===== src/rtl/bi_fifo_pkg.sv =====
// rtl/bi_fifo_pkg.sv - shared constants and pointer helper for the bi_fifo controller family
package bi_fifo_pkg;

  // Cycles between memReadEnable and valid read data on the attached memory.
  localparam int MEM_READ_LATENCY = 1;

  // Number of words the output skid buffer can hold.
  localparam int SKID_DEPTH = 2;

  // Wrap-around increment for a pointer into a memory of arbitrary depth.
  function automatic logic [31:0] ptrInc(input logic [31:0] ptr, input logic [31:0] height);
    ptrInc = (ptr == height - 32'd1) ? 32'd0 : ptr + 32'd1;
  endfunction

endpackage


===== src/rtl/bi_fifo_skid.sv =====
// rtl/bi_fifo_skid.sv - 2-entry output skid buffer fed by a latency-1 memory return
module bi_fifo_skid
  import bi_fifo_pkg::*;
#(
  parameter int WIDTH = 16
) (
  input  logic             clk,
  input  logic             rst,
  input  logic             clear,
  input  logic             s_tvalid,
  input  logic [WIDTH-1:0] s_tdata,
  output logic             m_tvalid,
  input  logic             m_tready,
  output logic [WIDTH-1:0] m_tdata,
  output logic [1:0]       count
);

  // head is the word presented downstream; tail holds the second word.
  // The producer never offers a word when both slots stay occupied, so
  // there is no ready back to the producer.
  logic [WIDTH-1:0] head;
  logic [WIDTH-1:0] tail;
  logic             pop;

  assign m_tvalid = (count != 2'd0);
  assign m_tdata  = head;
  assign pop      = m_tvalid & m_tready;

  // Slot update: capture into the first free slot, shift tail to head on pop.
  always_ff @(posedge clk or posedge rst) begin
    if (rst) begin
      count <= 2'd0;
      head  <= '0;
      tail  <= '0;
    end else if (clear) begin
      count <= 2'd0;
    end else begin
      case ({s_tvalid, pop})
        2'b10: begin
          if (count == 2'd0) begin
            head <= s_tdata;
          end else begin
            tail <= s_tdata;
          end
          if (count < 2'(SKID_DEPTH)) begin
            count <= count + 2'd1;
          end
        end
        2'b01: begin
          head  <= tail;
          count <= count - 2'd1;
        end
        2'b11: begin
          if (count == 2'd1) begin
            head <= s_tdata;
          end else begin
            head <= tail;
            tail <= s_tdata;
          end
        end
        default: begin
        end
      endcase
    end
  end

endmodule


===== src/rtl/bi_fifo_ctrl.sv =====
// rtl/bi_fifo_ctrl.sv - two-port memory FIFO controller; BI_FIFO_CTRL_LEVEL_EN adds level_o/almostFull_o
module bi_fifo_ctrl
  import bi_fifo_pkg::*;
#(
  parameter int WIDTH        = 16,
  parameter int HEIGHT       = 16,
  parameter int AF_THRESHOLD = HEIGHT
) (
  input  logic                      clk_i,
  input  logic                      reset_i,
  input  logic                      clear_i,
  input  logic                      pushValid_i,
  output logic                      pushReady_o,
  input  logic [WIDTH-1:0]          pushData_i,
  output logic                      popValid_o,
  input  logic                      popReady_i,
  output logic [WIDTH-1:0]          popData_o,
  output logic                      memReadEnable_o,
  output logic [$clog2(HEIGHT)-1:0] memReadAddr_o,
  input  logic [WIDTH-1:0]          memReadData_i,
  output logic                      memWriteEnable_o,
  output logic [$clog2(HEIGHT)-1:0] memWriteAddr_o,
  output logic [WIDTH-1:0]          memWriteData_o
`ifdef BI_FIFO_CTRL_LEVEL_EN
  ,
  output logic [$clog2(HEIGHT+3)-1:0] level_o,
  output logic                        almostFull_o
`endif
);

  localparam int AW = $clog2(HEIGHT);
  localparam int CW = $clog2(HEIGHT + 1);

  logic [AW-1:0]               wr_ptr;
  logic [AW-1:0]               rd_ptr;
  logic [CW-1:0]               mem_count;
  logic [CW-1:0]               mem_count_next;
  logic [MEM_READ_LATENCY-1:0] in_flight;
  logic [1:0]                  buf_count;
  logic                        push_fire;
  logic                        pop_fire;
  logic                        fetch;

  // Handshakes. Only memory occupancy gates the write side; the skid
  // buffer is filled by prefetch and never blocks a push directly.
  assign pushReady_o = !reset_i && (mem_count < CW'(HEIGHT));
  assign push_fire   = pushValid_i & pushReady_o;
  assign pop_fire    = popValid_o & popReady_i;

  // Prefetch whenever memory holds data and the word would have a skid
  // slot to land in, counting the slot a pop frees this same cycle.
  assign fetch = (mem_count != '0) &&
                 (({1'b0, buf_count} + {2'b00, in_flight[0]}) <
                  (3'(SKID_DEPTH) + {2'b00, pop_fire}));

  assign memWriteEnable_o = push_fire;
  assign memWriteAddr_o   = wr_ptr;
  assign memWriteData_o   = reset_i ? '0 : pushData_i;
  assign memReadEnable_o  = fetch;
  assign memReadAddr_o    = rd_ptr;

  // Memory occupancy after this cycle's push and fetch.
  always_comb begin
    mem_count_next = mem_count;
    case ({push_fire, fetch})
      2'b10:   mem_count_next = mem_count + CW'(1);
      2'b01:   mem_count_next = mem_count - CW'(1);
      default: mem_count_next = mem_count;
    endcase
  end

  // Pointers, memory occupancy and the read-return marker; clear wins over all traffic.
  always_ff @(posedge clk_i or posedge reset_i) begin
    if (reset_i) begin
      wr_ptr    <= '0;
      rd_ptr    <= '0;
      mem_count <= '0;
      in_flight <= '0;
    end else if (clear_i) begin
      wr_ptr    <= '0;
      rd_ptr    <= '0;
      mem_count <= '0;
      in_flight <= '0;
    end else begin
      if (push_fire) begin
        wr_ptr <= AW'(ptrInc(32'(wr_ptr), 32'(HEIGHT)));
      end
      if (fetch) begin
        rd_ptr <= AW'(ptrInc(32'(rd_ptr), 32'(HEIGHT)));
      end
      mem_count <= mem_count_next;
      in_flight <= fetch;
    end
  end

  // Read data is only captured in the cycle its fetch marker is set, and
  // is dropped if a clear lands in that cycle.
  bi_fifo_skid #(
    .WIDTH(WIDTH)
  ) u_skid (
    .clk      (clk_i),
    .rst      (reset_i),
    .clear    (clear_i),
    .s_tvalid (in_flight[0]),
    .s_tdata  (memReadData_i),
    .m_tvalid (popValid_o),
    .m_tready (popReady_i),
    .m_tdata  (popData_o),
    .count    (buf_count)
  );

`ifdef BI_FIFO_CTRL_LEVEL_EN
  localparam int LW = $clog2(HEIGHT + 3);

  logic [LW-1:0] occ_next;
  logic [LW-1:0] level_q;
  logic          almost_full_q;

  assign level_o      = level_q;
  assign almostFull_o = almost_full_q;

  // Occupancy the state will hold after this edge, so the registered
  // level matches the current contents rather than lagging by a cycle.
  always_comb begin
    occ_next = '0;
    if (!clear_i) begin
      occ_next = LW'(mem_count_next) + LW'(fetch) + LW'(buf_count) +
                 LW'(in_flight[0]) - LW'(pop_fire);
    end
  end

  // Registered level and threshold flag.
  always_ff @(posedge clk_i or posedge reset_i) begin
    if (reset_i) begin
      level_q       <= '0;
      almost_full_q <= 1'b0;
    end else begin
      level_q       <= occ_next;
      almost_full_q <= (int'(occ_next) >= AF_THRESHOLD);
    end
  end
`else
  // The threshold has no effect without the level feature.
  if (AF_THRESHOLD < 0) begin : g_af_ignored
  end
`endif

endmodule

===== config.mk =====
export PLATFORM = ihp-sg13g2
export DESIGN_NAME = bi_fifo_ctrl
export DESIGN_NICKNAME = d
export VERILOG_FILES = /design/src/rtl/bi_fifo_pkg.sv /design/src/rtl/bi_fifo_skid.sv /design/src/rtl/bi_fifo_ctrl.sv
export SDC_FILE = /design/constraint.sdc
export NUM_CORES = 1
export LEC_CHECK = 0
export BUFFER_PORTS_ARGS = -buffer_cell sg13g2_buf_2
export CORE_UTILIZATION = 44
export DETAILED_ROUTE_END_ITERATION = 10
export PLACE_DENSITY_LB_ADDON = 0.08
export SLEW_MARGIN = 20
export SYNTH_ARGS = -nofsm -noshare
export SYNTH_HDL_FRONTEND = slang
export SYNTH_SLANG_ARGS = --single-unit
export TNS_END_PERCENT = 30

===== constraint.sdc =====
create_clock -name clk_i -period 3.15 [get_ports clk_i]
set_clock_uncertainty 0.05 [all_clocks]
set_input_delay 0.63 -clock clk_i [delete_from_list [all_inputs] [get_ports clk_i]]
set_output_delay 0.63 -clock clk_i [all_outputs]
set_load 0.005 [all_outputs]

===== ihp-sg13g2_excerpts/config.mk =====
# Some lines of ihp-sg13g2/config.mk
# The design's config.mk overrides what is set with ?=.
export DONT_USE_CELLS += \
sg13g2_lgcp_1 \
sg13g2_sighold \
sg13g2_slgcp_1 \
sg13g2_dfrbp_2
export IO_PLACER_V ?= Metal2
export IO_PLACER_H ?= Metal3
export MIN_ROUTING_LAYER    ?= Metal2
export MAX_ROUTING_LAYER    ?= Metal5

===== ihp-sg13g2_excerpts/tech.lef =====
# Some lines of ihp-sg13g2/lef/sg13g2_tech.lef
LAYER Metal2
  TYPE ROUTING ;
  DIRECTION VERTICAL ;
  PITCH 0.48 ;
  WIDTH 0.20 ;
END Metal2
LAYER Metal3
  TYPE ROUTING ;
  DIRECTION HORIZONTAL ;
  PITCH 0.42 ;
  WIDTH 0.20 ;
END Metal3
LAYER Metal4
  TYPE ROUTING ;
  DIRECTION VERTICAL ;
  PITCH 0.48 ;
  WIDTH 0.20 ;
END Metal4
LAYER Metal5
  TYPE ROUTING ;
  DIRECTION HORIZONTAL ;
  PITCH 0.42 ;
  WIDTH 0.20 ;
END Metal5
# Some lines of ihp-sg13g2/lef/sg13g2_stdcell.lef
SITE CoreSite
  CLASS CORE ;
  SIZE 0.48 BY 3.78 ;
END CoreSite

===== ihp-sg13g2_excerpts/setRC.tcl =====
# Some lines of ihp-sg13g2/setRC.tcl
# kohm/um and pF/um, for estimates until the routed wires are extracted.
set_layer_rc -layer Metal2 -resistance 2.53519E-03 -capacitance 1.69121E-04
set_layer_rc -layer Metal3 -resistance 1.54329E-03 -capacitance 1.82832E-04
set_layer_rc -layer Metal4 -resistance 6.31424E-04 -capacitance 1.66454E-04
set_layer_rc -layer Metal5 -resistance 6.84051E-04 -capacitance 8.57431E-05
set_wire_rc -signal -resistance 2.07259E-03 -capacitance 1.73072E-04
set_wire_rc -clock -resistance 2.48603E-03 -capacitance 1.44812E-04

===== ihp-sg13g2_excerpts/cells.lib =====
/* An excerpt, not the whole library; the values are those that the flow read. It holds, for a
   selection of cell families, the type with the most total area after synthesis (run 1). It also
   covers part of the worst setup path after synthesis (run 1). Some of that path's arcs have their
   delay table, with only the index points near the path's slews and loads. The other tables are
   samples, cut to their first index points. Everything else is left out. */
/* ihp-sg13g2/lib/sg13g2_stdcell_typ_1p20V_25C.lib */
library (sg13g2_stdcell_typ_1p20V_25C) {
  delay_model : table_lookup;
  capacitive_load_unit (1,pf);
  leakage_power_unit : "1pW";
  time_unit : "1ns";
  voltage_unit : "1V";
  nom_temperature : 25;
  nom_voltage : 1.2;
  operating_conditions (sg13g2_stdcell_typ_1p20V_25C) {
    process : 1;
    temperature : 25;
    voltage : 1.2;
  }
  power_lut_template (POWER_7x7ds1) {
    variable_1 : input_transition_time;
    variable_2 : total_output_net_capacitance;
  }
  lu_table_template (TIMING_DELAY_7x7ds1) {
    variable_1 : input_net_transition;
    variable_2 : total_output_net_capacitance;
  }
  power_lut_template (passive_POWER_7x1ds1) {
    variable_1 : input_transition_time;
  }
  cell (sg13g2_buf_4) {
    area : 14.5152;
    pin (X) {
      direction : "output";
      function : "A";
      max_capacitance : 1.2;
      timing () {
        related_pin : "A";
        timing_sense : positive_unate;
        timing_type : combinational;
        cell_fall (TIMING_DELAY_7x7ds1) {
          index_1 ("0.0186, 0.0966");
          index_2 ("0.001, 0.0936, 0.156");
          values ( \
            "0.0624446, 0.126646, 0.162059", \
            "0.0998451, 0.165055, 0.200625" \
          );
        }
      }
    }
    pin (A) {
      direction : "input";
      capacitance : 0.00370215;
    }
  }
  cell (sg13g2_dfrbpq_1) {
    area : 48.9888;
    cell_leakage_power : 510.516;
    pin (Q) {
      direction : "output";
      function : "IQ";
      max_capacitance : 0.3;
    }
    pin (CLK) {
      direction : "input";
      capacitance : 0.00276968;
      internal_power () {
        rise_power (passive_POWER_7x1ds1) {
          index_1 ("0.0186, 0.0966, 0.174");
          values ( \
            "0.0110468, 0.0106605, 0.0106869" \
          );
        }
      }
    }
    pin (D) {
      direction : "input";
      capacitance : 0.00141962;
    }
    pin (RESET_B) {
      direction : "input";
      capacitance : 0.00508666;
    }
    ff (IQ,IQN) {
      clear : "RESET_B'";
      clocked_on : "CLK";
      next_state : "D";
    }
  }
  cell (sg13g2_inv_1) {
    area : 5.4432;
    pin (Y) {
      direction : "output";
      function : "!(A)";
      max_capacitance : 0.3;
      timing () {
        related_pin : "A";
        timing_sense : negative_unate;
        timing_type : combinational;
        cell_rise (TIMING_DELAY_7x7ds1) {
          index_1 ("0.0186, 0.0966");
          index_2 ("0.18, 0.3");
          values ( \
            "0.518173, 0.849492", \
            "0.563548, 0.894211" \
          );
        }
      }
    }
    pin (A) {
      direction : "input";
      capacitance : 0.00286745;
    }
  }
  cell (sg13g2_mux2_1) {
    area : 18.144;
    cell_leakage_power : 246.339;
    pin (X) {
      direction : "output";
      function : "(!S*A0)+(S*A1)";
      max_capacitance : 0.3;
      internal_power () {
        related_pin : "S";
        rise_power (POWER_7x7ds1) {
          index_1 ("0.0186, 0.0966, 0.174");
          index_2 ("0.001, 0.0234, 0.039");
          values ( \
            "0.00907677, 0.00945737, 0.00948487", \
            "0.00898543, 0.00934673, 0.00940513", \
            "0.00895423, 0.00924473, 0.00930633" \
          );
        }
      }
    }
    pin (A0) {
      direction : "input";
      capacitance : 0.00278055;
    }
    pin (A1) {
      direction : "input";
      capacitance : 0.00288461;
    }
    pin (S) {
      direction : "input";
      capacitance : 0.00505031;
    }
  }
  cell (sg13g2_nand3_1) {
    area : 9.072;
    pin (Y) {
      direction : "output";
      function : "!(A*B*C)";
      max_capacitance : 0.3;
      timing () {
        related_pin : "B";
        timing_sense : negative_unate;
        timing_type : combinational;
        cell_fall (TIMING_DELAY_7x7ds1) {
          index_1 ("0.6408, 1.263");
          index_2 ("0.001, 0.0234, 0.039");
          values ( \
            "0.151558, 0.395689, 0.514605", \
            "0.19783, 0.52577, 0.675432" \
          );
        }
      }
    }
    pin (A) {
      direction : "input";
      capacitance : 0.00287977;
    }
    pin (B) {
      direction : "input";
      capacitance : 0.00300949;
    }
    pin (C) {
      direction : "input";
      capacitance : 0.00297917;
    }
  }
  cell (sg13g2_nor2_1) {
    area : 7.2576;
    pin (Y) {
      direction : "output";
      function : "!(A+B)";
      max_capacitance : 0.3;
      timing () {
        related_pin : "B";
        timing_sense : negative_unate;
        timing_type : combinational;
        cell_rise (TIMING_DELAY_7x7ds1) {
          index_1 ("0.0186, 0.0966, 0.174");
          index_2 ("0.001, 0.0234");
          values ( \
            "0.0354437, 0.167884", \
            "0.0583183, 0.203188", \
            "0.0706742, 0.236449" \
          );
        }
      }
    }
    pin (A) {
      direction : "input";
      capacitance : 0.00304068;
    }
    pin (B) {
      direction : "input";
      capacitance : 0.00291906;
    }
  }
  cell (sg13g2_nor2b_1) {
    area : 9.072;
    cell_leakage_power : 130.258;
    pin (Y) {
      direction : "output";
      function : "!(A+!B_N)";
      max_capacitance : 0.3;
    }
    pin (A) {
      direction : "input";
      capacitance : 0.00292348;
    }
    pin (B_N) {
      direction : "input";
      capacitance : 0.00226593;
    }
  }
}

# == Yosys cells after proc, flatten, opt, wreduce, memory -nomap -nowiden ==
# Cells that the tools add are included.
# classes
n_addsub,8
mul,0
div,0
n_lt_le_gt_ge,3
eq_ne,12
n_shift,0
n_mux,19
bitwise,3
n_reduce_logical,15
# ops
cell,n
two-way mux 16 bit,5
one-hot mux 16 bit (3 select lines),1
one-hot mux 16 bit (2 select lines),1
two-way mux 4 bit,6
one-hot mux 5 bit (2 select lines),1
nonzero test 3 bit,3
adder 4 x 1 -> 4 bit (second input constant),2
equality test 4 bit (second input constant),2
nonzero test 2 bit,4
equality test 2 x 1 -> 1 bit (second input constant),3
equality test 2 bit (second input constant),3
adder 5 x 1 -> 5 bit (second input constant),1
less-than comparator 5 bit (second input constant),1
two-way mux 5 bit,1
nonzero test 5 bit,1
subtractor 5 x 1 -> 5 bit (second input constant),1
two-way mux 2 bit,2
inequality test 2 bit (second input constant),2
one-hot mux 2 bit (2 select lines),1
AND reduction 4 bit,1
adder 2 x 1 -> 3 bit,1
adder 2 x 1 -> 3 bit (first input constant),1
less-than comparator 3 bit,1
inequality test 3 x 2 -> 1 bit (second input constant),1
12 further kinds,14
# totals
regBits,48
latchBits,0
ramBits,0
mem_bits_ro,0
inputBits,37
output_inout_bits,44
word_cells,67
mem_count,0

# == Longest topological paths before layout ==
# Gate-level depths: netlist (run 1).
# logic_depth
ltp_word,8
depth_mapped,7
depth_no_buf,6

# == Modules after synthesis ==
# From an unflattened synthesis (run 1), not the netlist that was laid out.
# unflattened
cells_unflattened,207
area_unflattened_um2,4427.1
# modules_own_cells
module,n_inst,cells_per_inst,area_each_um2,seq_area_each_um2
bi_fifo_skid,1,108,2874.0,1665.6
bi_fifo_ctrl,1,99,1553.1,685.8

# == Worst setup path before layout (run 1) ==
# No wires, ideal clock.
# synth_timing
path_type,input to register
startpoint,input port reset_i
endpoint,register mem_count[4]
setup_time_ps,122
arrival_time_ps,1828
required_ps,2978
slack_ps,1150
path_stages,6
n_path_buf,1
path_cell_list,buf_4 -> inv_1 -> nand3_1 -> nor2_1 -> a22oi_1 -> nor2_1
# synth_via
elab_chain_cells,6
word_cells_on_any_way,8
classes_between,eq/ne: 2; mux: 2; bitwise: 1; reduce/logical: 3
# synth_rtl
element,line_no,rtl
start: declaration,bi_fifo_ctrl.sv:10,"input logic reset_i,"
zero test 1 bit (no line) (*),--,
logical AND 1 bit (*),bi_fifo_ctrl.sv:46,assign pushReady_o = !reset_i && (mem_count < CW'(HEIGHT));
AND 1 bit (*),bi_fifo_ctrl.sv:47,assign push_fire = pushValid_i & pushReady_o;
equality test 2 x 1 -> 1 bit or equality test 2 bit (tied branches),bi_fifo_ctrl.sv:65,"case ({push_fire, fetch})"
one-hot mux 5 bit (2 select lines),bi_fifo_ctrl.sv:65,
two-way mux 5 bit,bi_fifo_ctrl.sv:79,end else if (clear_i) begin
end signal: assignment,bi_fifo_ctrl.sv:91,mem_count <= mem_count_next;
end: declaration,bi_fifo_ctrl.sv:36,logic [CW-1:0] mem_count;
# Mark *: on every way between the ends. The rest lies on a longest branch, timed or not.
# A chain may end at the register's enable or synchronous reset.

# == Worst setup path after layout (run 1) ==
# layout_timing
startpoint,input port popReady_i
endpoint,output port memReadEnable_o
# layout_via
elab_chain_cells,4
# layout_rtl
element,line_no,rtl
start: declaration,bi_fifo_ctrl.sv:16,"input logic popReady_i,"
AND 1 bit,bi_fifo_ctrl.sv:48,assign pop_fire = popValid_o & popReady_i;
adder 2 x 1 -> 3 bit,bi_fifo_ctrl.sv:54,"(3'(SKID_DEPTH) + {2'b00, pop_fire}));"
less-than comparator 3 bit,bi_fifo_ctrl.sv:53,"(({1'b0, buf_count} + {2'b00, in_flight[0]}) <"
logical AND 1 bit,bi_fifo_ctrl.sv:52,assign fetch = (mem_count != '0) &&
end: declaration,bi_fifo_ctrl.sv:18,"output logic memReadEnable_o,"
# No other way between the ends.

# == Use of the excerpt's cells after synthesis (run 1) ==
# synth_cells_by_type
cell,n,area_um2
dfrbpq_1,48,2351.5
mux2_1,53,961.6
nor2b_1,24,217.7
nor2_1,16,116.1
nand3_1,10,90.7
buf_4,3,43.5
inv_1,3,16.3
other types (22),53,586.0
total,210,4383.5

# == Cell delays on the worst setup path before layout (run 1) ==
# No wires, ideal clock.
# synth_path_start
path_type,input to register
port_arrival_ns,0.6300
# synth_path_arcs
cell,pins,edges,input_transition_ns,output_load_pF,arc_delay_ns,t_out_ns
buf_4,A -> X,fall -> fall,0.0000,0.0276,0.0719,0.7019
inv_1,A -> Y,fall -> rise,0.0352,0.2478,0.7148,1.4167
nand3_1,B -> Y,rise -> fall,1.0019,0.0028,0.2025,1.6192
nor2_1,B -> Y,fall -> rise,0.1614,0.0032,0.0842,1.7035
a22oi_1,A2 -> Y,rise -> fall,0.0702,0.0028,0.0766,1.7801
nor2_1,B -> Y,fall -> rise,0.0515,0.0014,0.0476,1.8277
# synth_path_end
arrival_time_ns,1.8277
required_ns,2.9778
slack_ns,1.1501

==> results by group, run 1 <==
Status
  • Status: complete, no violations

Worst setup path
  • Reg2Reg Depth: 6
  • Critical-path maximum fanout: 8
  • Crit path DAT: 1.53 ns
  • Critical path class: in2out
  • Crit path max-delay cell type: nand3_1
  • Largest stage delay, worst path: ~0.33 ns
  • Type of origin of the critical path: input pin
  • Critical Path, Cell by Cell: buf_2, nor2b_1, o21ai_1, nand3_1, inv_1, buf_2
  • Crit end category: output pin
  • Most frequent CP cell: buf_2
  • Critical Path RT: about 2.5 ns

Yosys
  • Number of synthesized register bits: 48
  • Top FF cell, synth: dfrbpq_1
  • Synth unique cells: 29
  • Syn_area_per_cell: 20.9 sq um
  • Syn Nets: 247
  • Cells after synthesis: 210
  • Yosys synthesis warning count: 1
  • Register area share after synthesis: 0.536
  • Cell area after synthesis: 4380 sq um

Power
  • Max IR drop VDD: 2890 uV
  • PD cells: between 300 and 400 nW/um^2
  • Leak: 311 nW

Route
  • Residual DRC: 0
  • Wire length per cell: 26.2 microns
  • Drt first pass iters: 4
  • ANT nets after route: 0
  • Vias post-DR: approximately 1.7k
  • Drt via density: approximately 5.7
  • Final wirelength: 8030 microns
  • Initial DRC Count: between 80 and 90

Floorplan
  • # IOs: 81
  • Die Span Y: 135 microns
  • Tap cells: 0
  • Rows: 26
  • Die width: 135 microns
  • Initial Util: 0.449
  • Die area: 18200 sq um
  • Core area: 9770 sq um

Layout
  • # diodes: 0
  • Fillers: 551
  • Non-filler cells, final: about 310
  • Most common cell after layout, fill and taps aside: buf_2
  • Share of layout cells above drive strength 1: 0.313
  • Layout area overhead: 19.9%
  • Multi-input logic area: around 1900 sq um
  • Register Area: 2350 sq um
  • Commonest cells after routing, fill and taps aside: 80 x buf_2, 53 x mux2_1, 48 x dfrbpq_1
  • Nets: 346

STA
  • Slew HR: 0.857
  • Least-Margin Pin Slew: approximately 0.36 ns
  • RSZ-0062 raised after global routing: false
  • Final Cycle Share: 0.702
  • FMAX: 452 MHz
  • Final Hold Fails: 0
  • Crit path time final: 2.21 ns
  • Endpoints failing setup: 0
  • Max Slew Vio Count: 0
  • Total negative slack: 0 ns
  • Max-fanout violation count: 0

Clock network
  • Clock Path Buffers: 2
  • Clock-pin slew on the worst setup and hold paths: 0.04 ns
  • CTS H-tree depth: 3
  • Clock insertion delay at the later pin of the skew report: roughly 0.23 ns
  • Postcts setup bufs: 0
  • TritonCTS Sinks: 48
  • TritonCTS clock tree: built
  • Post-CTS sizing: 0
  • Hold buffer count at CTS: 0
  • Root buffer cell: buf_4
  • TritonCTS buffer count: 9

Global routing
  • Largest net degree at the start of global routing: 9
  • First-pass GRT wire length: 12300 microns
  • Total GRT Usage: 0.0618
  • Initial antenna violation count: 0
  • Vias in the first global route: approximately 1.9k
  • GR Overflow Total: 0

Min path
  • Worst Hold Class: reg2reg
  • Hold path depth: 1

Placed design
  • Dpl cells: 298
  • DP HPWL: 6390 microns
  • Port Buffers: 80
  • Routability cong.: just under 0.5

Run
  • Max-cap violation count: 0
## stage by stage
step	hold slack, ns	total power [mW]	area, sq um	worst slack (ns)	util
floorplan	0.248	1.59	4380	1.15	-
global placement	0.253	1.77	5120	0.987	0.525
detailed placement	0.258	1.77	5120	0.934	0.525
CTS	0.270	2.01	5250	0.925	0.538
global route	0.283	2.09	5250	0.805	0.538
finish	0.269	1.98	5250	0.939	0.538
## layer usage
layer | up-vias | GRT usage | wire (microns)
Metal5 | - | 0 | 0
Metal4 | 0 | 0 | 52
Metal3 | 13 | 0.0924 | 3270
Metal2 | 764 | 0.163 | 4710
Metal1 | 960 | - | -
## worst max-delay path, delay by kind of cell
family                 cells  cell delay [ns]
AND/OR/NAND/NOR            2             0.38
AO/OA/AOI/OAI              1             0.30
buffers and inverters      3             0.22
## worst paths after layout
path                                endpoint  slack (ns)               from
setup / recovery             memReadEnable_o        0.94         popReady_i
hold reg to reg            u_skid.m_tdata[6]        0.27  u_skid.m_tdata[6]
setup reg to reg           u_skid.m_tdata[8]        1.64    u_skid.count[0]
hold / removal             u_skid.m_tdata[6]        0.27  u_skid.m_tdata[6]
min in group asynchronous   memReadAddr_o[3]        0.89            reset_i
max in group asynchronous    u_skid.tail[15]        1.64            reset_i
## cells by family (layout without fill, tap and decap cells)
kind of cell	after synthesis	count (layout)	share of synthesized area
simple gates	72	72	0.152
mux	53	53	0.219
flops	48	48	0.536
buf+inv	15	112	0.0344
compound gates	13	13	0.0277
xor+xnor	9	9	0.0298
## flip-flops by register name (all words and copies together) (netlist names)
signal          flops
in_flight           1
memReadAddr_o       4
memWriteAddr_o      4
mem_count           5
u_skid.count        2
u_skid.m_tdata     16
u_skid.tail        16
## power breakdown
part	switching, mW	total [mW]	internal [mW]
combinational	0.186	0.510	0.325
sequential	0.0914	1.24	1.15
clock	0.128	0.234	0.105
## Yosys cell counts, types with 4 or more instances
library cell	n	area (sq um)
buf_1	4	29.0
dfrbpq_1	48	2350
xor2_1	6	87.1
a21oi_1	5	45.4
mux2_1	53	962
nor2b_1	24	218
nor2_1	16	116
o21ai_1	6	54.4
nand3_1	10	90.7
## area by class of cell
class,count,share of cell area
Inverter,4,0.00518
Clock buffer,9,0.0249
Multi-Input combinational cell,147,0.358
Sequential cell,48,0.448
Timing Repair Buffer,99,0.164
(Power assumes the default switching activity.)
==> run 2: changes to the inputs <==
clock period = 1.9 ns   (was 3.15 ns; I/O delays follow)
==> run 2 against run 1 <==
Against the previous run: register-to-register slack lost 1.1 ns; first-iteration DRC count up 3.7%; hold slack improved by 0.00064 ns; worst setup slack got worse by 0.60 ns; design area is 0.31% higher; sequential share of layout area decreased by 0.14 points; via count up 1.3%; clock power up 65%; die area did not move; highest routed layer unchanged.
==> results by group, run 2 (synthesis results as in run 1) <==
Layout
  • Cell area after layout: 5270 sq um (was 5250 sq um)
  • Layout area overhead: 20.2% (was 19.9%)
  • Share of layout cells above drive strength 1: 0.314 (was 0.313)
  • Most common cell after layout, fill and taps aside: buf_2 (unchanged)
  • Commonest cells after routing, fill and taps aside: 81 x buf_2, 53 x mux2_1, 48 x dfrbpq_1 (was 80 x buf_2, 53 x mux2_1, 48 x dfrbpq_1)
  • # diodes: 0 (unchanged)
  • Nets: 348 (was 346)
  • Fillers: 563 (was 551)
  • Non-filler cells, final: 309 (was 307)

STA
  • Slew HR: 0.838 (was 0.857)
  • Endpoints failing setup: 0 (unchanged)
  • Worst setup margin: 0.342 ns (was 0.939 ns)
  • Max-fanout violation count: 0 (unchanged)
  • Final Hold Fails: 0 (unchanged)
  • Least-Margin Pin Slew: 0.406 ns (was 0.358 ns)
  • Total negative slack: 0 ns (unchanged)
  • Final Cycle Share: 0.820
  • FMAX: roughly 640 MHz
  • Crit path time final: 1.56 ns
  • Max Slew Vio Count: 0 (unchanged)
  • RSZ-0062 raised after global routing: false (unchanged)

Placed design
  • Dpl cells: 300 (was 298)
  • Port Buffers: 80 (unchanged)
  • Routability cong.: 0.494 (was 0.487)
  • DP HPWL: 6470 microns (was 6390 microns)
  • Area after DPL: 5140 sq um (was 5120 sq um)
  • Pre-CTS setup slack: 0.402 ns (was 0.934 ns)

Clock network
  • Postcts setup bufs: 0 (unchanged)
  • CTS H-tree depth: 3 (unchanged)
  • Root buffer cell: buf_4 (unchanged)
  • TritonCTS buffer count: 9 (unchanged)
  • TritonCTS Sinks: 48 (unchanged)
  • Post-CTS sizing: 0 (unchanged)
  • TritonCTS clock tree: built (unchanged)
  • Hold buffer count at CTS: 0 (unchanged)
  • Clock-pin slew on the worst setup and hold paths: 0.05 ns (was 0.04 ns)
  • Clock Path Buffers: 2 (unchanged)
  • Clock insertion delay at the later pin of the skew report: 0.23 ns (about the same)

Global routing
  • First-pass GRT wire length: 12400 microns (was 12300 microns)
  • Largest net degree at the start of global routing: 9 (unchanged)
  • Initial antenna violation count: 0 (unchanged)
  • Total GRT Usage: 0.0627 (was 0.0618)
  • GR Overflow Total: 0 (unchanged)
  • Vias in the first global route: 1899 (was 1864)

Worst setup path
  • Critical path class: reg2out (was in2out)
  • Critical Path RT: 1.47 ns (was 2.47 ns)
  • Crit end category: output pin (unchanged)
  • Type of origin of the critical path: flip-flop (was input pin)
  • Critical-path maximum fanout: 6 (was 8)
  • Crit path DAT: 1.13 ns (was 1.53 ns)

Route
  • Vias post-DR: 1760 (was 1737)
  • Final wirelength: 8030 microns (about the same)
  • Residual DRC: 0 (unchanged)
  • Drt via density: 5.70 (was 5.66)
  • Drt first pass iters: 4 (unchanged)
  • ANT nets after route: 0 (unchanged)
  • Wire length per cell: 26.0 microns (was 26.2 microns)
  • Initial DRC Count: 84 (was 81)

Min path
  • Worst Hold Class: reg2reg (unchanged)

Floorplan
  • Tap cells: 0 (unchanged)
  • Die Span Y: 135 microns (unchanged)
  • # IOs: 81 (unchanged)
  • Rows: 26 (unchanged)
  • Initial Util: 0.449 (unchanged)
  • Die area: 18200 sq um (unchanged)
  • Core area: 9770 sq um (unchanged)
  • Die width: 135 microns (unchanged)

Power
  • PD cells: 626 nW/um^2 (was 377 nW/um^2)
  • Max IR drop VDD: 4770 uV (was 2890 uV)
  • Leak: 308 nW (was 311 nW)

Status
  • Status: complete, no violations (unchanged)

Run
  • Max-cap violation count: 0 (unchanged)
run 2: routing by layer:
metal	wire length, microns	global-route usage
Metal3	3320	0.0949
Metal2	4670	0.164
Metal5	0	0
Metal4	33	0
run 2: path summary, 6_finish.rpt:
path | cells past startpoint | endpoint | from | slack (ns)
worst min register to register | 1 | u_skid.m_tdata[4] | u_skid.m_tdata[4] | 0.27
worst max-delay path | 5 | memReadEnable_o | in_flight | 0.34
worst min-delay path | 1 | u_skid.m_tdata[4] | u_skid.m_tdata[4] | 0.27
min in group asynchronous | 2 | u_skid.count[1] | reset_i | 0.42
max in group asynchronous | 4 | u_skid.tail[5] | reset_i | 0.95
worst max register to register | 5 | u_skid.m_tdata[15] | u_skid.count[0] | 0.54
run 2: area by class of cell:
cell class,count,area [sq um],area share
Multi-Input combinational cell,147,1880,0.357
Clock buffer,9,131,0.0248
Timing Repair Buffer,101,880,0.167
Sequential cell,48,2350,0.446
Inverter,4,27.2,0.00516
run 2: critical path, stage by stage, from the launching register on:
cell	delay, ns
dfrbpq_1	0.22
nor2b_1	0.10
o21ai_1	0.28
nand3_1	0.18
inv_1	0.05
buf_2	0.08
run 2: power by group:
group          internal, mW  switching [mW]
Sequential             1.90           0.151
Combinational         0.544           0.314
Clock                 0.174           0.211
Total                  2.62           0.676
run 2: stage by stage:
| stage | total power [mW] | utilization | hold slack (ns) |
|---|---|---|---|
| finish | 3.30 | 0.540 | 0.269 |
| global route | 3.48 | 0.540 | 0.276 |
| CTS | 3.34 | 0.540 | 0.274 |
| detailed placement | 2.95 | 0.526 | 0.257 |
| global placement | 2.93 | 0.526 | 0.258 |
| floorplan | 2.63 | - | 0.248 |
==> run 3: changes to the inputs <==
clock period = 1.3 ns   (was 1.9 ns; I/O delays follow)
==> run 3 against run 2 <==
Against the previous run: non-clock buffer count increased by 6; wire length increased by 0.11%; register-to-register slack got worse by 0.44 ns; critical path depth increased by 1; sequential power increased by 45%; critical path type is now reg2reg; highest routed layer unchanged.
==> results by group, run 3 (synthesis results as in run 1) <==
Route
  • Drt via density: 5.57 (was 5.70)
  • Routed wl Metal4: 153 microns (was 33 microns)
  • Vias post-DR: 1756 (was 1760)
  • Final wirelength: 8040 microns (was 8030 microns)
  • Drt first pass iters: 4 (unchanged)
  • WL Metal2: 4100 microns (was 4670 microns)
  • Residual DRC: 0 (unchanged)
  • Wire length per cell: 25.5 microns (was 26.0 microns)
  • Initial DRC Count: 122 (was 84)
  • ANT nets after route: 0 (unchanged)
  • DR WL Metal3: 3790 microns (was 3320 microns)

Worst setup path
  • Reg2Reg Depth: 6 (was 5)
  • Critical Path RT: 1.36 ns (was 1.47 ns)
  • Critical Path Start: in_flight (unchanged)
  • Type of origin of the critical path: flip-flop (unchanged)
  • Flop2flop setup slack: 0.10 ns (was 0.54 ns)
  • Crit path DAT: 1.26 ns (was 1.13 ns)
  • Crit end category: flip-flop (was output pin)
  • R2r startpoint: in_flight (was u_skid.count[0])
  • R2r endpoint: u_skid.m_tdata[1] (was u_skid.m_tdata[15])
  • Critical-path maximum fanout: 8 (was 6)
  • Critical path class: reg2reg (was reg2out)
  • Last element of the critical path: u_skid.m_tdata[1] (was memReadEnable_o)

Power
  • Sw frac: 0.204 (was 0.205)
  • PD cells: 905 nW/um^2 (was 626 nW/um^2)
  • Leak: 313 nW (was 308 nW)
  • Clock share of power: 0.115 (was 0.117)
  • Share of power burned in registers: 0.612 (was 0.623)
  • Max IR drop VDD: 5450 uV (was 4770 uV)
  • Net Switching: 0.995 mW (was 0.676 mW)
  • Comb pwr share: 0.273 (was 0.260)
  • Tot Pwr: 4.87 mW (was 3.30 mW)
  • Internal power: 3.87 mW (was 2.62 mW)

Floorplan
  • Die Span Y: 135 microns (unchanged)
  • Initial Util: 0.449 (unchanged)
  • Tap cells: 0 (unchanged)
  • Core area: 9770 sq um (unchanged)
  • Rows: 26 (unchanged)
  • Die area: 18200 sq um (unchanged)
  • Die width: 135 microns (unchanged)
  • # IOs: 81 (unchanged)

Clock network
  • TritonCTS clock tree: built (unchanged)
  • Root buffer cell: buf_4 (unchanged)
  • TritonCTS buffer count: 9 (unchanged)
  • Clock-pin slew on the worst setup and hold paths: 0.04 ns (was 0.05 ns)
  • Clock Path Buffers: 2 (unchanged)
  • TritonCTS Sinks: 48 (unchanged)
  • CTS H-tree depth: 3 (unchanged)
  • Clock insertion delay at the later pin of the skew report: 0.23 ns (about the same)

Layout
  • Most common cell after layout, fill and taps aside: buf_2 (unchanged)
  • Cell area after layout: 5380 sq um (was 5270 sq um)
  • Non-filler cells, final: 315 (was 309)
  • Nets: 354 (was 348)
  • Final core utilization: 0.551 (was 0.540)
  • Commonest cells after routing, fill and taps aside: 85 x buf_2, 53 x mux2_1, 47 x dfrbpq_1 (was 81 x buf_2, 53 x mux2_1, 48 x dfrbpq_1)
  • # diodes: 0 (unchanged)
  • Layout area overhead: 22.7% (was 20.2%)
  • Share of layout cells above drive strength 1: 0.343 (was 0.314)

STA
  • Worst setup margin: 0.103 ns (was 0.342 ns)
  • Final Cycle Share: 0.921
  • Least-Margin Pin Slew: 0.250 ns (was 0.406 ns)
  • Max Slew Vio Count: 0 (unchanged)
  • Slew HR: 0.900 (was 0.838)
  • FMAX: between 800 and 900 MHz
  • Crit path time final: 1.20 ns
  • RSZ-0062 raised after global routing: false (unchanged)
  • Endpoints failing setup: 0 (unchanged)
  • Final Hold Fails: 0 (unchanged)
  • Max-fanout violation count: 0 (unchanged)
  • Total negative slack: 0 ns (unchanged)
  • Hold_ws: 0.165 ns (was 0.269 ns)

Min path
  • Worst Hold Class: in2reg (was reg2reg)

Placed design
  • Routability cong.: 0.622 (was 0.494)
  • Port Buffers: 80 (unchanged)
  • Dpl cells: 303 (was 300)
  • Pre-CTS setup slack: 0.0494 ns (was 0.402 ns)
  • Area after DPL: 5220 sq um (was 5140 sq um)
  • DP HPWL: 6370 microns (was 6470 microns)

Status
  • Status: complete, no violations (unchanged)

Global routing
  • Largest net degree at the start of global routing: 9 (unchanged)
  • GR Overflow Total: 0 (unchanged)
  • First-pass GRT wire length: 12300 microns (was 12400 microns)
  • Vias in the first global route: 1896 (was 1899)
  • Total GRT Usage: 0.0621 (was 0.0627)
  • Initial antenna violation count: 0 (unchanged)

Run
  • Max-cap violation count: 0 (unchanged)
## run 3: cell types whose count changed in the layout (fill, tap and decap cells not counted)
cell / delta
dfrbpq_1: -1
buf_2: +4
inv_1: -1
buf_4: +3
dfrbpq_2: +1
inv_2: +1
buf_8: +2
buf_1: -3
## run 3: final cells by class
cell class                      count  area [sq um]
Fill cell                         519          4390
Inverter                            4          29.0
Multi-Input combinational cell    147          1880
Timing Repair Buffer              107           985
Sequential cell                    48          2350
Clock buffer                        9           131
## run 3: per-layer routing
layer | track usage | part of all wire | up-vias
Metal5 | 0 | 0 | -
Metal4 | 0 | 0.019 | 0
Metal3 | 0.0997 | 0.47 | 17
Metal2 | 0.155 | 0.51 | 759
Metal1 | - | - | 980
## run 3: power groups by stage
stage	registers, mW	logic (mW)	clock network [mW]
2_1_floorplan	2.99	0.860	0
3_3_place_gp	3.01	1.31	0
3_5_place_dp	3.02	1.32	0
4_1_cts	2.99	1.34	0.584
5_1_grt	3.03	1.46	0.636
6_report	2.98	1.33	0.558
## run 3: worst min-delay path by stage
stage	slack, ns	to	from	cells past startpoint
after detailed placement	0.26	u_skid.tail[14]	u_skid.tail[14]	1
after floorplan	0.25	memReadAddr_o[3]	memReadAddr_o[3]	2
after global placement	0.26	u_skid.m_tdata[13]	u_skid.m_tdata[13]	1
after CTS	0.16	u_skid.count[0]	clear_i	2
after global routing	0.16	u_skid.tail[13]	memReadData_i[13]	2
final	0.17	u_skid.count[0]	clear_i	2
## run 3: what timing repair did
item	CTS	global route
pin swaps	1	2
gates cloned	0	0
setup buffers	2	1
gates resized for setup	0	1
hold buffers	0	0
setup endpoints to repair	1	1
## run 3: worst max-delay path, stage by stage, from the launching register on
cell and delay [ns]:
dfrbpq_2 0.19, buf_2 0.09, nor2b_1 0.04, o21ai_1 0.21
buf_4 0.22, mux2_1 0.17, mux2_1 0.11
